`src/rtl/baccarat_fsm.sv`:
```
// baccarat_fsm -- control FSM for the Baccarat table.
//
// Sequences the six card-load strobes for the card datapath, one card per
// slow_clock edge. It applies the third-card rules to the scores read back
// from the datapath, decides the winner and latches the win lights.
//
// Ports:
//   slow_clock        game clock; all state changes happen on its rising edge
//   resetb            asynchronous active-low reset
//   pscore, dscore    player / dealer hand score 0..9 (combinational from datapath)
//   pcard3            player third card raw code (0=none, 1=A, 2..10, 11..13=J/Q/K)
//   load_pcard1..3    load strobes for player cards 1..3 (Moore, from state)
//   load_dcard1..3    load strobes for dealer cards 1..3 (Moore, from state)
//   player_win_light  player wins (both lights on = tie)
//   dealer_win_light  dealer wins
//   done              hand complete; outputs frozen until reset
module baccarat_fsm (
  input  logic       slow_clock,
  input  logic       resetb,
  input  logic [3:0] pscore,
  input  logic [3:0] dscore,
  input  logic [3:0] pcard3,
  output logic       load_pcard1,
  output logic       load_pcard2,
  output logic       load_pcard3,
  output logic       load_dcard1,
  output logic       load_dcard2,
  output logic       load_dcard3,
  output logic       player_win_light,
  output logic       dealer_win_light,
  output logic       done
);

  typedef enum logic [3:0] {
    S_P1     = 4'd0,
    S_D1     = 4'd1,
    S_P2     = 4'd2,
    S_D2     = 4'd3,
    S_EVAL   = 4'd4,
    S_P3     = 4'd5,
    S_BDEC   = 4'd6,
    S_D3     = 4'd7,
    S_RESULT = 4'd8,
    S_DONE   = 4'd9
  } state_t;

  state_t     state;
  logic [3:0] third_val;
  logic       dealer_draws;

  // Face cards and tens count zero toward the banker's decision.
  always_comb begin
    third_val = (pcard3 <= 4'd9) ? pcard3 : '0;
  end

  // Banker's third-card rule, keyed on the dealer's two-card score.
  always_comb begin
    dealer_draws = 1'b0;
    case (dscore)
      4'd0, 4'd1, 4'd2: dealer_draws = 1'b1;
      4'd3:             dealer_draws = (third_val != 4'd8);
      4'd4:             dealer_draws = (third_val >= 4'd2) && (third_val <= 4'd7);
      4'd5:             dealer_draws = (third_val >= 4'd4) && (third_val <= 4'd7);
      4'd6:             dealer_draws = (third_val >= 4'd6) && (third_val <= 4'd7);
      default:          dealer_draws = 1'b0;
    endcase
  end

  always_ff @(posedge slow_clock or negedge resetb) begin
    if (!resetb) begin
      state            <= S_P1;
      player_win_light <= 1'b0;
      dealer_win_light <= 1'b0;
      done             <= 1'b0;
    end else begin
      case (state)
        S_P1: state <= S_D1;
        S_D1: state <= S_P2;
        S_P2: state <= S_D2;
        S_D2: state <= S_EVAL;
        S_EVAL: begin
          if ((pscore >= 4'd8) || (dscore >= 4'd8)) state <= S_RESULT;
          else if (pscore <= 4'd5)                  state <= S_P3;
          else if (dscore <= 4'd5)                  state <= S_D3;
          else                                      state <= S_RESULT;
        end
        S_P3:   state <= S_BDEC;
        S_BDEC: state <= dealer_draws ? S_D3 : S_RESULT;
        S_D3:   state <= S_RESULT;
        S_RESULT: begin
          // A tie sets both lights, so each light is a non-strict compare.
          player_win_light <= (pscore >= dscore);
          dealer_win_light <= (dscore >= pscore);
          done             <= 1'b1;
          state            <= S_DONE;
        end
        S_DONE:  state <= S_DONE;
        default: state <= S_P1;
      endcase
    end
  end

  always_comb begin
    load_pcard1 = 1'b0;
    load_pcard2 = 1'b0;
    load_pcard3 = 1'b0;
    load_dcard1 = 1'b0;
    load_dcard2 = 1'b0;
    load_dcard3 = 1'b0;
    case (state)
      S_P1:    load_pcard1 = 1'b1;
      S_D1:    load_dcard1 = 1'b1;
      S_P2:    load_pcard2 = 1'b1;
      S_D2:    load_dcard2 = 1'b1;
      S_P3:    load_pcard3 = 1'b1;
      S_D3:    load_dcard3 = 1'b1;
      default: ;
    endcase
  end

endmodule

```
`config.mk`:
```
export PLATFORM = ihp-sg13g2
export DESIGN_NAME = baccarat_fsm
export DESIGN_NICKNAME = d
export VERILOG_FILES = /design/src/rtl/baccarat_fsm.sv
export SDC_FILE = /design/constraint.sdc
export NUM_CORES = 1
export LEC_CHECK = 0
export BUFFER_PORTS_ARGS = -buffer_cell sg13g2_buf_2
export CAP_MARGIN = 10
export CORE_AREA = 25 25 88 91
export DETAILED_ROUTE_END_ITERATION = 8
export DIE_AREA = 0 0 113 116
export PLACE_DENSITY_LB_ADDON = 0.25
export SLEW_MARGIN = 20
export SYNTH_ARGS = -nofsm -noshare
export SYNTH_HDL_FRONTEND = slang
export SYNTH_SLANG_ARGS = --single-unit
```
`constraint.sdc`:
```
create_clock -name slow_clock -period 0.8 [get_ports slow_clock]
set_input_delay 0.08 -clock slow_clock [delete_from_list [all_inputs] [get_ports slow_clock]]
set_output_delay 0.08 -clock slow_clock [all_outputs]
set_load 0.02 [all_outputs]
```
======== Word-level counts from Yosys, hierarchy flattened ========
Index checks and enable logic that the tools add are counted.
word-level totals
  bits in registers ....................... 7
  input bits .............................. 14
  output and inout bits ................... 9
  logic and storage cells ................. 52
cells by class
  $lt $le $gt $ge ......................... 11
  equality and inequality tests ........... 16
  reduce and logical (&&, ||, !) cells .... 8
  mux-type cells .......................... 13
operators with widths
  kind                                                 count
  case mux 4 bit (9 select lines)                      1
  == test 4 x 3 -> 1 bit, second input constant        7
  two-way mux 4 bit                                    5
  == test 4 x 2 -> 1 bit, second input constant        4
  <= comparator 4 x 3 -> 1 bit, second input constant  3
  == test 4 x 1 -> 1 bit, second input constant        2
  == test 4 bit, second input constant                 2
  >= comparator 4 x 3 -> 1 bit, second input constant  2
  >= comparator 4 bit                                  2
  >= comparator 4 bit, second input constant           2
  logical NOT 4 bit                                    2
  two-way mux 1 bit                                    6
  case mux 1 bit (5 select lines)                      1
  >= comparator 4 x 2 -> 1 bit, second input constant  1
  <= comparator 4 bit, second input constant           1
  != test 4 bit, second input constant                 1
  logical AND 1 bit                                    3
  OR reduction 3 bit                                   1
  OR reduction 2 bit                                   1
  logical OR 1 bit                                     1

======== Longest topological paths before layout ========
Gate-level depths: netlist of run 1.
  depth in word-level cells ............... 7
  depth in mapped cells ................... 6
  gate-level depth less buffers ........... 5

======== Worst setup path before layout of run 1 ========
Ideal clock, no wire load.
  path type ............................... register to register
  start ................................... register state[3]
  end ..................................... register state[3]
  buffers on the path ..................... 1
  library setup time ...................... 117 ps
  data required time ...................... 683 ps
  path slack .............................. 23 ps
  stages on the path, launching flop included .. 6
  arrival time ............................ 660 ps
  clock period less this slack ............ 777 ps
  cell sequence ........................... dfrbpq_1 -> buf_4 -> nand2b_1 -> or4_1 -> o21ai_1 -> a21o_1
between the ends
  cells in the longest elaborated chain, start to end .. 3
  elaborated cells between the ends (all ways) .. 12
  those cells by class .................... eq/ne (9); mux (1); reduce/logical (2)
ends and longest elaborated chain
  item                               RTL line  text
  start: declaration                 47        state_t state;
  start signal: assignment           88        S_BDEC: state <= dealer_draws ? S_D3 : S_RESULT;
  == test 4 bit                      76        case (state)
  OR reduction 2 bit (no line)       -
  case mux 4 bit (9 select lines) *  76
Every way passes the cells marked *; elsewhere a longest branch is shown, timed or not.
A chain may end at the register's enable or synchronous reset.

======== Worst setup path in the final report of run 1 ========
  start ................................... register state[1]
  end ..................................... output port load_dcard2
between the ends
  cells in the longest elaborated chain, start to end .. 2
ends and longest elaborated chain
  item                    RTL line  text
  == test 4 x 2 -> 1 bit  110       case (state)
  two-way mux 1 bit       110
  end: declaration        27        output logic load_dcard2,
No other way between the ends.

==> results.md, run 1 <==
Outcome:
- The final reports fail on negative setup slack.
- The run finished, with violations left.

Clock tree:
- The clock insertion delay at the later pin of the skew report is approximately 0.15 ns.
- The maximum number of buffers from clock root to sink is 2.
- The library cell used as clock root buffer is sg13g2_buf_2.
- CTS saw 7 sinks.
- The number of clock buffers inserted by TritonCTS is 3.
- Clock-pin slew was measured on the worst setup and hold paths at ~0.050 ns.
- The hold-fix buffer count after cts is 0.
- TritonCTS built the clock tree.
- CTS built an H-tree with a depth of 1.

Cells and area:
- Summing all multi-input logic gate instances after layout gives 707.6 um2.
- The total inserted antenna cells is 0.
- The library cells used most frequently in the layout, excluding fill and tap cells, are sg13g2_buf_2 (31), sg13g2_buf_1 (20), sg13g2_nor2_1 (8), sg13g2_nand2_1 (8), sg13g2_inv_1 (7).
- The core utilization of the finished layout is approximately two fifths.
- For this run, the post-layout net count is 151.
- Of the cells placed in the final design, the portion with a size suffix greater than 1 is 39.71%.
- Summing all flip-flop and latch instances after layout gives roughly 350 um2.
- The most frequent standard cell in the layout excluding fill and tap cells is sg13g2_buf_2.
- The number of fillers in the final layout is approximately 280.
- The final cell area excluding filler cells is roughly 1600 um2.
- From synthesis to final layout, the design area changed by 48.59%.

Power:
- Combinational logic burns 54.3% of the power.
- The power share of the sequential group is between 30% and 40%.
- The power density over the cells is ~1300 nW/um2.
- The part of the power in the clock network is 7.6%.
- For this design the static power due to leakage is 0.1548 uW.
- Net switching is a little over a third of the power.
- The worst-case IR drop observed on VDD is around 6 mV.
- The net switching power is 760.3 uW.
- The internal power of the cells totals around 1300 uW.

STA:
- Across all setup checks in the final design, the least slack found is -0.008965 ns.
- The max-fanout violation count was 0.
- The number of slew-limit violations in the final report was 0.
- The final number of hold-violating endpoints is 0.
- The final critical delay including setup and external delays is 0.8090 ns.
- On the final layout, the worst clock skew is approximately 0.0033 ns.
- Setup violations remaining at the end of the flow were counted as 4.
- Setup repair after global routing could not meet its margin everywhere.
- At the pin with the least slew margin, the transition time is between 0.15 and 0.2 ns.
- For this run, the top clock speed supported by timing is between 1 and 1.5 GHz.
- The final critical path takes up 101.1% of the cycle.
- The tightest slew margin relative to the limit is 93.76%.

Synthesis:
- In this run, distinct cell masters in the synthesized netlist total 25.
- The synthesized netlist cell count is 83.
- The mean area per synthesized cell is 13.18 um2.
- The library cell occupying the most area in the post-synthesis netlist is sg13g2_dfrbpq_1.
- Summing every instance area after synthesis gives around 1100 um2.
- The Yosys warning count is 1.
- The flip-flop and latch count after synthesis is 7.
- Sorting the synthesized cells by area gives the leading types as sg13g2_dfrbpq_1 (31%), sg13g2_nand2_1 (6.6%), sg13g2_nor2_1 (6.6%).
- The post-synthesis net count is between 90 and 100.
- The sequential cell area fraction in the yosys report is a little under a third.
- The share of the synthesized area in the top cell type is a little under a third.

Floorplan:
- The number of rows created at floorplan is 17.
- The initial cell density of the core is 27.29%.
- From bottom edge to top edge, the die measures around 120 um.
- The floorplan step set the die width to approximately 110 um.
- The boundary pin count is 23.
- The total core area is 4010 um2.
- The area of the die is 13,110 um2.
- For this floorplan the total number of well-tap instances is 0.

Global route:
- The total overflow left after global routing is 0.
- Entering global routing, the biggest net connects 8 pins.
- The global-route wire length before repair is 4471 um.
- The global router's overall resource usage is 3.115%.
- The number of antenna violations at the first check in global routing was 0.
- The via count of the first global-routing pass is between 700 and 800.

Route:
- The Metal3 layer wire length in the routed design is ~1200 um.
- Dividing the detail-routed wire length by the instance count gives roughly 22 um.
- The detailed router finished its first iteration with 42 violations.
- The final route contains between 700 and 800 vias.
- Wires add up to a little over 3000 um.
- Summed over all nets, wire length on Metal4 after detailed routing comes to about 78 um.
- Using the TritonRoute via totals, the vias-per-cell ratio works out to around 5.3.
- The post-route Metal2 wirelength is 1741 um.
- The number of nets with antenna violations after routing is 0.
- For this run, design rule violations remaining after detail routing come to 0.
- The first TritonRoute pass finished after 4 iterations.

Critical path:
- Of all nets on the critical path, the largest fanout is 5.
- The most frequent cell on the critical path is sg13g2_buf_2.
- The cell family contributing the most delay on the critical path is flip-flops.
- STA puts the critical path data required time at 0.72 ns.
- The startpoint identified for the worst register-to-register timing path is state[3].
- For the worst flop-to-flop path, the logic depth is 5.
- The arrival time reported for the critical path endpoint is roughly 0.73 ns.
- The critical path class is reg -> out.
- The slowest stage of the critical path is the sg13g2_dfrbpq_2 cell.
- Walking the worst path, the cells encountered are buf_2 -> nand2_2 -> nor3_2 -> buf_2.
- The sort of element at the start of the critical path is a flop.
- Setup slack on the worst reg-to-reg path comes out at 0 ns.
- The number of buffers and inverters on the critical path is 2.
- The element type at the critical path end is an output pin.
- The largest stage delay on the critical path is between 0.2 and 0.25 ns.
- The worst reg2reg path endpoint is state[3].

Placed design:
- OpenSTA, run right after detailed placement, puts the worst setup slack at -0.02706 ns.
- The routability-driven placement congestion ratio is between 0.5 and 0.6.
- The total placed instance area is between 1000 and 1500 um2.
- The post-DP HPWL is ~2400 um.
- The count of buffers inserted at the top-level ports is 22.

Hold path:
- The class of the tightest hold or removal check is in -> async.

Run:
- The tool flagged a number of max-cap violations equal to 0.
## Yosys cell counts, drive strengths merged
library cell  count
nor2b             1
nand3b            4
and2              1
a21o              2
nand2            11
nor4              4
nand4             1
a21oi             3
a221oi            2
nand3             3
xor2              3
o21ai             5
nor2             10
or2               1
nand2b            6
buf               3
dfrbpq            7
or4               1
nor3              2
mux2              1
inv               8
a22oi             4
## power groups by stage
stage	Combinational, uW	Clock (uW)	Sequential, uW
2_1_floorplan	579	0	789
3_3_place_gp	848	0	779
3_5_place_dp	870	0	779
4_1_cts	1020	162	795
5_1_grt	1250	185	820
6_report	1140	159	804
## per-layer routing
metal / track usage [%] / part of all wire [%]
Metal2: 8.087 / 58
Metal3: 4.703 / 40
Metal4: 0 / 2.6
Metal5: 0 / 0
## registers in the layout, summed over array words and instances, names as in the netlist
register	cells
state	4
done	1
dealer_win_light	1
player_win_light	1
## stage by stage
stage	setup TNS (ns)	hold slack, ns	instances	total power [uW]
after floorplan	0	0.1770	83	1368
after global placement	-0.03733	0.2725	122	1627
after detailed placement	-0.06260	0.2737	122	1648
after CTS	-0.07422	0.1672	131	1975
after global routing	-0.5423	0.1524	136	2259
final	-0.01908	0.1677	136	2105
## timing repair
item | CTS | global route
setup endpoints to repair | 9 | 12
cloned | 0 | 0
pin swaps | 1 | 8
setup buffers | 5 | 6
resized for setup | 14 | 12
## cells by family after synthesis
| group | share of synthesized area [%] |
|---|---|
| AO/OA/AOI/OAI | 16.07 |
| XOR/XNOR | 3.981 |
| buffers and inverters | 9.620 |
| flip-flops | 31.35 |
| multiplexers | 1.659 |
| AND/OR/NAND/NOR | 37.32 |
## worst max-delay path by stage
stage,startpoint,to,cells after the start
floorplan,state[3],state[3],5
global placement,pscore[1],state[3],6
detailed placement,pscore[1],state[3],6
CTS,state[0],load_pcard2,3
global route,state[3],load_dcard3,4
finish,state[1],load_dcard2,4
## layout make-up
| type | instances | area share, % |
|---|---|---|
| clock buffers | 3 | 1.674 |
| clock inverters | 1 | 0.3348 |
| inverters | 8 | 3.125 |
| multi-input cells | 65 | 43.53 |
| flip-flops and latches | 7 | 21.54 |
| repair buffers | 52 | 29.80 |
(Power assumes the default switching activity.)
==> inputs of run 2 (changes only) <==
- ABC_AREA: not set -> 1
==> run 2 against run 1 <==
  * The flow still finishes with violations (negative setup slack)
  * Area after synthesis decreased by 4.3%
  * Maximum frequency decreased by 1.6%
  * Utilization decreased by 2.9 points
  * Cell area decreased by 7.0%
  * Sequential share of layout area increased by 1.6 points
  * Die area unchanged
  * Wire length decreased by 17%
  * Critical endpoint is now dealer_win_light
  * Largest cell class unchanged
  * Largest power group unchanged
  * Highest routed layer unchanged
==> results.md, run 2 <==
STA:
- The summed negative setup slack over all endpoints is -0.06435 ns.
- The clock arrives with 0.0003171 ns of skew.
- Derived from the worst setup path, the maximum achievable clock frequency is approximately 1.2 GHz.
- The number of endpoints failing setup at the final stage is 5.
- The routed design could run at a clock period as short as around 0.82 ns.
- For the pin with the worst max-slew slack, the measured transition is roughly 0.18 ns.
- Setup repair after global routing could not meet its margin everywhere.
- The max-fanout violation count is 0.
- The tightest slew margin relative to the limit is between 90% and 100%.
- The number of slew-limit violations in the final report came to 0.
- The final number of hold-violating endpoints came to 0.
- After layout, the worst setup slack is -0.02252 ns.
- Of the available clock period, the critical path in the final layout requires 102.8%.
- The hold slack is between 0.15 and 0.2 ns.

Synthesis:
- The post-synthesis instance area is between 1000 and 1500 um2.
- In this run, synthesis produced a sequential element count of 7.
- Among all flip-flop cells after synthesis, the most frequent one is sg13g2_dfrbpq_1.
- In the synthesized netlist, the number of instances is 84.
- After synthesis, the largest family of logic cells by area is simple AND/OR/NAND/NOR gates.
- For this run, the number of Yosys warnings is 1.
- The commonest cells after synthesis are sg13g2_nand2_1 (18), sg13g2_nor2_1 (9), sg13g2_dfrbpq_1 (7), sg13g2_nand3_1 (7), sg13g2_inv_2 (6).
- The synthesized netlist devotes a little under half of its cell area to simple gates.
- By area the synthesized netlist is led by sg13g2_dfrbpq_1 (33%), sg13g2_nand2_1 (12%), sg13g2_nor2_1 (6.2%).
- Summing the areas of all compound-gate instances in the mapped netlist gives roughly 4.9% of the synthesized area.
- Of the post-synthesis cell area, the dominant cell type holds between 30 and 40%.
- The synthesized netlist devotes 5.546% of its cell area to XOR and XNOR gates.
- The mux cell area share after synthesis is under 10%.
- After synthesis, flip-flops and latches occupy roughly 33% of the total area.
- The most common cell in the netlist is sg13g2_nand2_1.
- When the netlist entered floorplanning its net count stood at a little under 100.
- The synthesized netlist contains 23 unique library cells.
- The biggest area contributor in the post-synthesis netlist is sg13g2_dfrbpq_1.
- In this run the mean area of a mapped cell was between 10 and 15 um2.

Clock tree:
- The maximum number of buffers from clock root to sink is 2.
- The clock transition at the registers of the reported paths is ~0.05 ns.
- The library cell used as clock root buffer is sg13g2_buf_2.
- The number of clock buffers added by TritonCTS is 3.
- TritonCTS built the clock tree.
- CTS built an H-tree with a depth of 1.
- The hold-fix buffer count after cts is 0.
- The clock insertion delay at the later pin of the skew report is 0.14 ns.
- Counting every sink on the clock net gives 7.

Global route:
- The via count of the first global-routing pass came to 684.
- The first global-routing pass estimated ~3900 um of wire.
- Global routing finished with a remaining overflow of 0.
- The number of antenna violations at the first check in global routing came to 0.
- Entering global routing, the biggest net connects 8 pins.
- The global router's overall resource usage is under 10%.

Floorplan:
- In this run the standard cell core region covers around 4000 um2.
- In this run the vertical extent of the chip is between 100 and 150 um.
- The die covers around 13,000 um2.
- The number of rows created at floorplan is 17.
- The overall die width is between 100 and 150 um.
- Pin placement for this block handled 23 I/O pins.
- The flow inserted 0 tap cells.
- The initial utilization of the core area, before any placement, comes to between 20% and 30%.

Cells and area:
- The layout cell share with drive strength beyond 1 is 48.80%.
- The register with the most flip-flops in the layout has 4 of them.
- The growth of design area from synthesis to finish is 44.37%.
- In the layout the commonest cells are sg13g2_buf_2 (23), sg13g2_nand2_1 (15), sg13g2_buf_1 (13).
- The largest register by flop count is state.
- Leaving out fill and tap cells, the most frequent cell in the layout is sg13g2_buf_2.
- The post-route non-filler standard cell count is ~130.
- Cells fill between 30% and 40% of the core in the end.
- For this run, the post-layout net count is 140.
- The total inserted antenna cells is 0.

Placed design:
- In this run the tool buffered the top-level ports with 22 buffer cells.
- After detailed placement, the design holds a cell count of between 100 and 150.
- The routability-driven placement congestion ratio is around 0.5.
- Detailed placement finished with a half-perimeter wire length of between 2000 and 2500 um.

Critical path:
- The worst setup path is captured at a flop.
- In this design, the stage delay of the slowest critical-path cell is between 0.2 and 0.25 ns.
- The cell family contributing the most delay on the critical path is flip-flops.
- The cell with the largest stage delay on the worst path is sg13g2_dfrbpq_2.
- For the worst setup path, the data required time is between 0.8 and 0.9 ns.
- The critical path goes through buf_1 -> nor3_2 -> nand2_2 -> inv_2 -> mux2_1.
- The number of buffers and inverters on the critical path is 2.
- The highest fanout seen on the critical path is 5.
- The sort of element at the start of the critical path is a flop.
- The critical path class is reg -> reg.
- The startpoint of the worst register-to-register path is state[1].
- In this run the register-to-register setup slack is -0.02 ns.
- In this run the critical register-to-register path is captured at dealer_win_light.
- The depth of the worst register-to-register path is 5.
- The arrival time reported for the critical path endpoint is between 0.8 and 0.9 ns.

Route:
- For this block, the routed nets add up to ~2500 um of wire.
- In the routed design, unresolved DRC markers number 0.
- The number of nets with antenna violations after routing is 0.
- Dividing the detail-routed wire length by the instance count gives just over 20 um.
- In the routed layout, each cell is associated on average with a via count of approximately 5.0.
- The number of DRC markers in iteration 0 is 27.
- The detailed-router iteration count before antenna repair is 2.
- Summing over every cut layer, the via total after detailed routing is slightly above 600.

Outcome:
- The flow ran to the end, but the final reports show violations.
- The final reports fail on negative setup slack.

Power:
- The leakage power is 0.1617 uW.
- The total power after layout is slightly above 2000 uW.
- VDD sags by at most 3.463 mV.
- The power density over the cells is around 1300 nW/um2.

Hold path:
- The class of the tightest hold or removal check is in -> async.

Run:
- Across the run, the number of max-cap violations was 0.
-- run 2: cell types whose count changed after synthesis, sizes merged, moves of 4 or more --
| cell | delta |
|---|---|
| nand3 | +4 |
| a22oi | -4 |
| nand2 | +10 |
| nand3b | -4 |
| inv | +4 |
| nor3 | +4 |
-- run 2: metal layers --
metal,up-vias,routed length (um),GRT usage (%)
Metal3,2,1138,4.367
Metal4,0,2,0
Metal1,353,-,-
Metal5,-,0,0
Metal2,268,1372,6.540
-- run 2: cells by family (layout without fill, tap and decap cells) --
| logic type | after synthesis | count (layout) |
|---|---|---|
| xor gates and xnor gates | 4 | 4 |
| buffers and inverters | 12 | 53 |
| AOI/OAI and AO/OA | 5 | 5 |
| and+or+nand+nor | 55 | 55 |
| DFF | 7 | 7 |
| muxes | 1 | 1 |
-- run 2: what timing repair did --
item,in CTS,in global routing
resized for setup,11,11
cloned,0,0
setup buffers,4,6
endpoints found under the setup margin,7,12
pin swaps,3,13
-- run 2: how the worst max path moves through the flow --
stage               cells after the start  slack, ns                to  startpoint
finish                                  5      -0.02  dealer_win_light    state[1]
global route                            3      -0.08       load_dcard3    state[1]
CTS                                     5      -0.02       load_dcard1    state[0]
detailed placement                      5      0.004          state[1]    state[3]
global placement                        5     -0.003          state[1]    state[3]
floorplan                               5      0.007          state[1]    state[3]
-- run 2: per-stage QoR --
step	area (um2)	setup slack, ns
2_1_floorplan	1058	0.006942
3_3_place_gp	1294	-0.002931
3_5_place_dp	1294	0.003856
4_1_cts	1399	-0.01989
5_1_grt	1511	-0.07747
6_report	1511	-0.02252
-- run 2: final cells by class --
class | instances | area (um2)
fill | 283 | 2498
multi-input combinational | 65 | 660.4
timing repair buffer | 37 | 370.1
sequential | 7 | 350.2
inverter | 12 | 97.98
clock buffer | 3 | 27.22
clock inverter | 1 | 5.443
-- run 2: worst reg2reg max path: stages (launching register included) --
cell	delay, ns
sg13g2_dfrbpq_2	0.22
sg13g2_buf_1	0.09
sg13g2_nor3_2	0.13
sg13g2_nand2_2	0.08
sg13g2_inv_2	0.04
sg13g2_mux2_1	0.15
-- run 2: power by group --
group	internal (uW)	total (uW)	switching [uW]
Combinational	527	1040	517
Clock	77.7	154	75.8
Sequential	714	825	111
==> inputs of run 3 (changes only) <==
- TNS_END_PERCENT: not set -> 20
==> run 3 against run 2 <==
  * Worst hold slack worse by 0.0026 ns
  * The flow still finishes with violations (negative setup slack)
  * Critical endpoint is now load_pcard3
  * Die area unchanged
  * Maximum frequency decreased by 4.8%
  * Global-route usage up 0.31 points
  * Highest routed layer unchanged
  * Register-to-register slack hardly changed
==> results.md, run 3 (synthesis results as in run 2) <==
Outcome:
- The flow ran to the end, but the final reports show violations.
- The checks that failed: negative setup slack.

Cells and area:
- In the final design database the tool counted approximately 140 nets.
- In the layout the commonest cells are sg13g2_buf_2 (27), sg13g2_nand2_1 (16), sg13g2_buf_1 (10).
- Relative to the synthesized area, the layout overhead comes to 40.21%.
- Measured on the finished design, the core utilization comes to roughly 37%.
- In the final layout, the share of cells above drive strength 1 is around 50%.
- The number of fillers in the final layout is about 280.
- The largest register by flop count is state.
- The register with the most flip-flops in the layout has 4 of them.
- The total inserted antenna cells is 0.
- The most frequent standard cell in the layout excluding fill and tap cells is sg13g2_buf_2.

Critical path:
- The worst reg2reg path endpoint is state[2].
- In this run the register-to-register setup slack is -0.02 ns.
- STA classifies the critical path endpoint as an output pin.
- The highest fanout seen on the critical path is 3.
- At the worst endpoint, the arrival time is just under 0.8 ns.
- The critical path starts at state[1].
- The critical path data required time is roughly 0.72 ns.
- The depth of the worst register-to-register path is 7.
- The sort of element at the start of the critical path is a flop.
- The setup path with the least slack is of type reg -> out.
- The startpoint of the worst register-to-register path is state[1].
- The timing endpoint of the critical path is load_pcard3.

Placed design:
- The post-DP HPWL is between 2000 and 2500 um.
- The routability-driven placement congestion ratio is 0.5157.
- Port buffering added 22 buffers.

Clock tree:
- In this run the number of H-tree levels came out at 1.
- The clock transition at the registers of the reported paths is about 0.05 ns.
- The hold-fix buffer count after cts is 0.
- The total number of clock tree sinks is 7.
- TritonCTS built the clock tree.
- The number of clock buffers inserted by TritonCTS is 3.
- The tree is rooted in a sg13g2_buf_2.
- Counting along the longest clock path gives a buffer depth of 2.
- The clock insertion delay at the later pin of the skew report is about 0.15 ns.

Route:
- In this run, the number of DRC markers left after iteration 0 of detailed routing was 16.
- After detailed routing, the number of vias per cell comes to 4.871.
- Dividing the detail-routed wire length by the instance count gives between 20 and 25 um.
- Before antenna repair, the detailed router went through 2 iterations.
- The post-route DRC violation count is 0.
- Detailed routing inserted a total of 604 vias.
- Summed over all layers, the routed wires come to about 2500 um.
- Once detail routing completed, the nets flagged for antenna violations numbered 0.

Floorplan:
- During tapcell insertion the tool placed 0 well taps.
- The boundary pin count is 23.
- The floorplan step defined a die boundary enclosing roughly 13,000 um2.
- In this run the horizontal extent of the chip is around 110 um.
- For this configuration, the core starts out at a cell density of 26.11%.
- The vertical die dimension is about 120 um.
- The floorplan has 17 rows.
- The core region is between 4000 and 5000 um2.

STA:
- The max-fanout violation count is 0.
- Counting I/O delays and the setup requirement, the final critical path takes 0.8637 ns.
- The tightest slew margin relative to the limit is between 90% and 100%.
- The number of slew-limit violations in the final report is 0.
- The share of the clock period used by the worst path is 108.0%.
- After layout, the worst setup slack is -0.06367 ns.
- The number of endpoints failing setup at the final stage is 6.
- Derived from the worst setup path, the maximum achievable clock frequency is roughly 1.2 GHz.
- The clock arrives with 0.002159 ns of skew.
- At the pin with the least slew margin, the transition time is 0.1515 ns.
- Setup repair after global routing could not meet its margin everywhere.
- The final number of hold-violating endpoints was 0.
- Hold is met by between 0.15 and 0.2 ns.

Global route:
- The via count of the first global-routing pass is 702.
- The global-route wire length before repair is ~4300 um.
- The global router's overall resource usage is 2.990%.
- The number of antenna violations at the first check in global routing was 0.
- The total congestion overflow after global routing is 0.
- Entering global routing, the biggest net connects 8 pins.

Hold path:
- In this run the worst hold path is classified as in -> async.

Power:
- The leakage power is about 0.16 uW.
- The worst ir drop on vdd is between 8 and 9 mV.
- The power density over the cells is between 1000 and 1500 nW/um2.

Run:
- The tool flagged a number of max-cap violations equal to 0.
run 3: worst min path at each step:
stage,start,to,slack (ns)
finish,resetb,state[0],0.17
global route,resetb,state[2],0.18
CTS,resetb,state[0],0.18
detailed placement,done,done,0.28
global placement,done,done,0.27
floorplan,resetb,dealer_win_light,0.18
run 3: cell type report:
type	count	area, um2	share of cell area [%]
Multi-Input combinational cell	65	656.8	44.75
Sequential cell	7	350.2	23.86
Timing Repair Buffer	36	337.5	22.99
Inverter	12	90.72	6.180
Clock buffer	3	27.22	1.854
Clock inverter	1	5.443	0.3708
run 3: metal layers:
| metal | share of wire (%) | wire length [um] | track usage (%) | up-vias |
|---|---|---|---|---|
| Metal5 | 0 | 0 | 0 | - |
| Metal4 | 0.59 | 15 | 0 | 0 |
| Metal2 | 52 | 1318 | 7.419 | 248 |
| Metal3 | 47 | 1197 | 4.787 | 2 |
| Metal1 | - | - | - | 354 |
run 3: metrics by stage:
step | instance area, um2 | TNS [ns] | setup slack [ns] | std cells | power [uW]
3_3_place_gp | 1321 | -0.02515 | -0.02515 | 115 | 1595
2_1_floorplan | 1054 | -0.01696 | -0.01696 | 84 | 1255
6_report | 1468 | -0.1518 | -0.06367 | 124 | 1928
3_5_place_dp | 1321 | -0.09277 | -0.05611 | 115 | 1595
5_1_grt | 1468 | -0.9043 | -0.1174 | 124 | 2095
4_1_cts | 1444 | -0.07405 | -0.02865 | 123 | 1900
run 3: critical path: stages (launching register included):
cell	delay, ns
sg13g2_dfrbpq_2	0.21
sg13g2_buf_8	0.08
sg13g2_nor3_2	0.12
sg13g2_inv_2	0.06
sg13g2_nor2_2	0.08
sg13g2_buf_8	0.09
run 3: what timing repair did:
action,4_1_cts,5_1_grt
gates resized for setup,13,6
setup buffers,4,1
setup endpoints to repair,9,12
pin swaps,3,9
run 3: report_power, final:
| group | switching [uW] | internal, uW |
|---|---|---|
| logic | 495 | 460 |
| registers | 105 | 714 |
| clock network | 76.6 | 77.7 |
| total | 677 | 1250 |
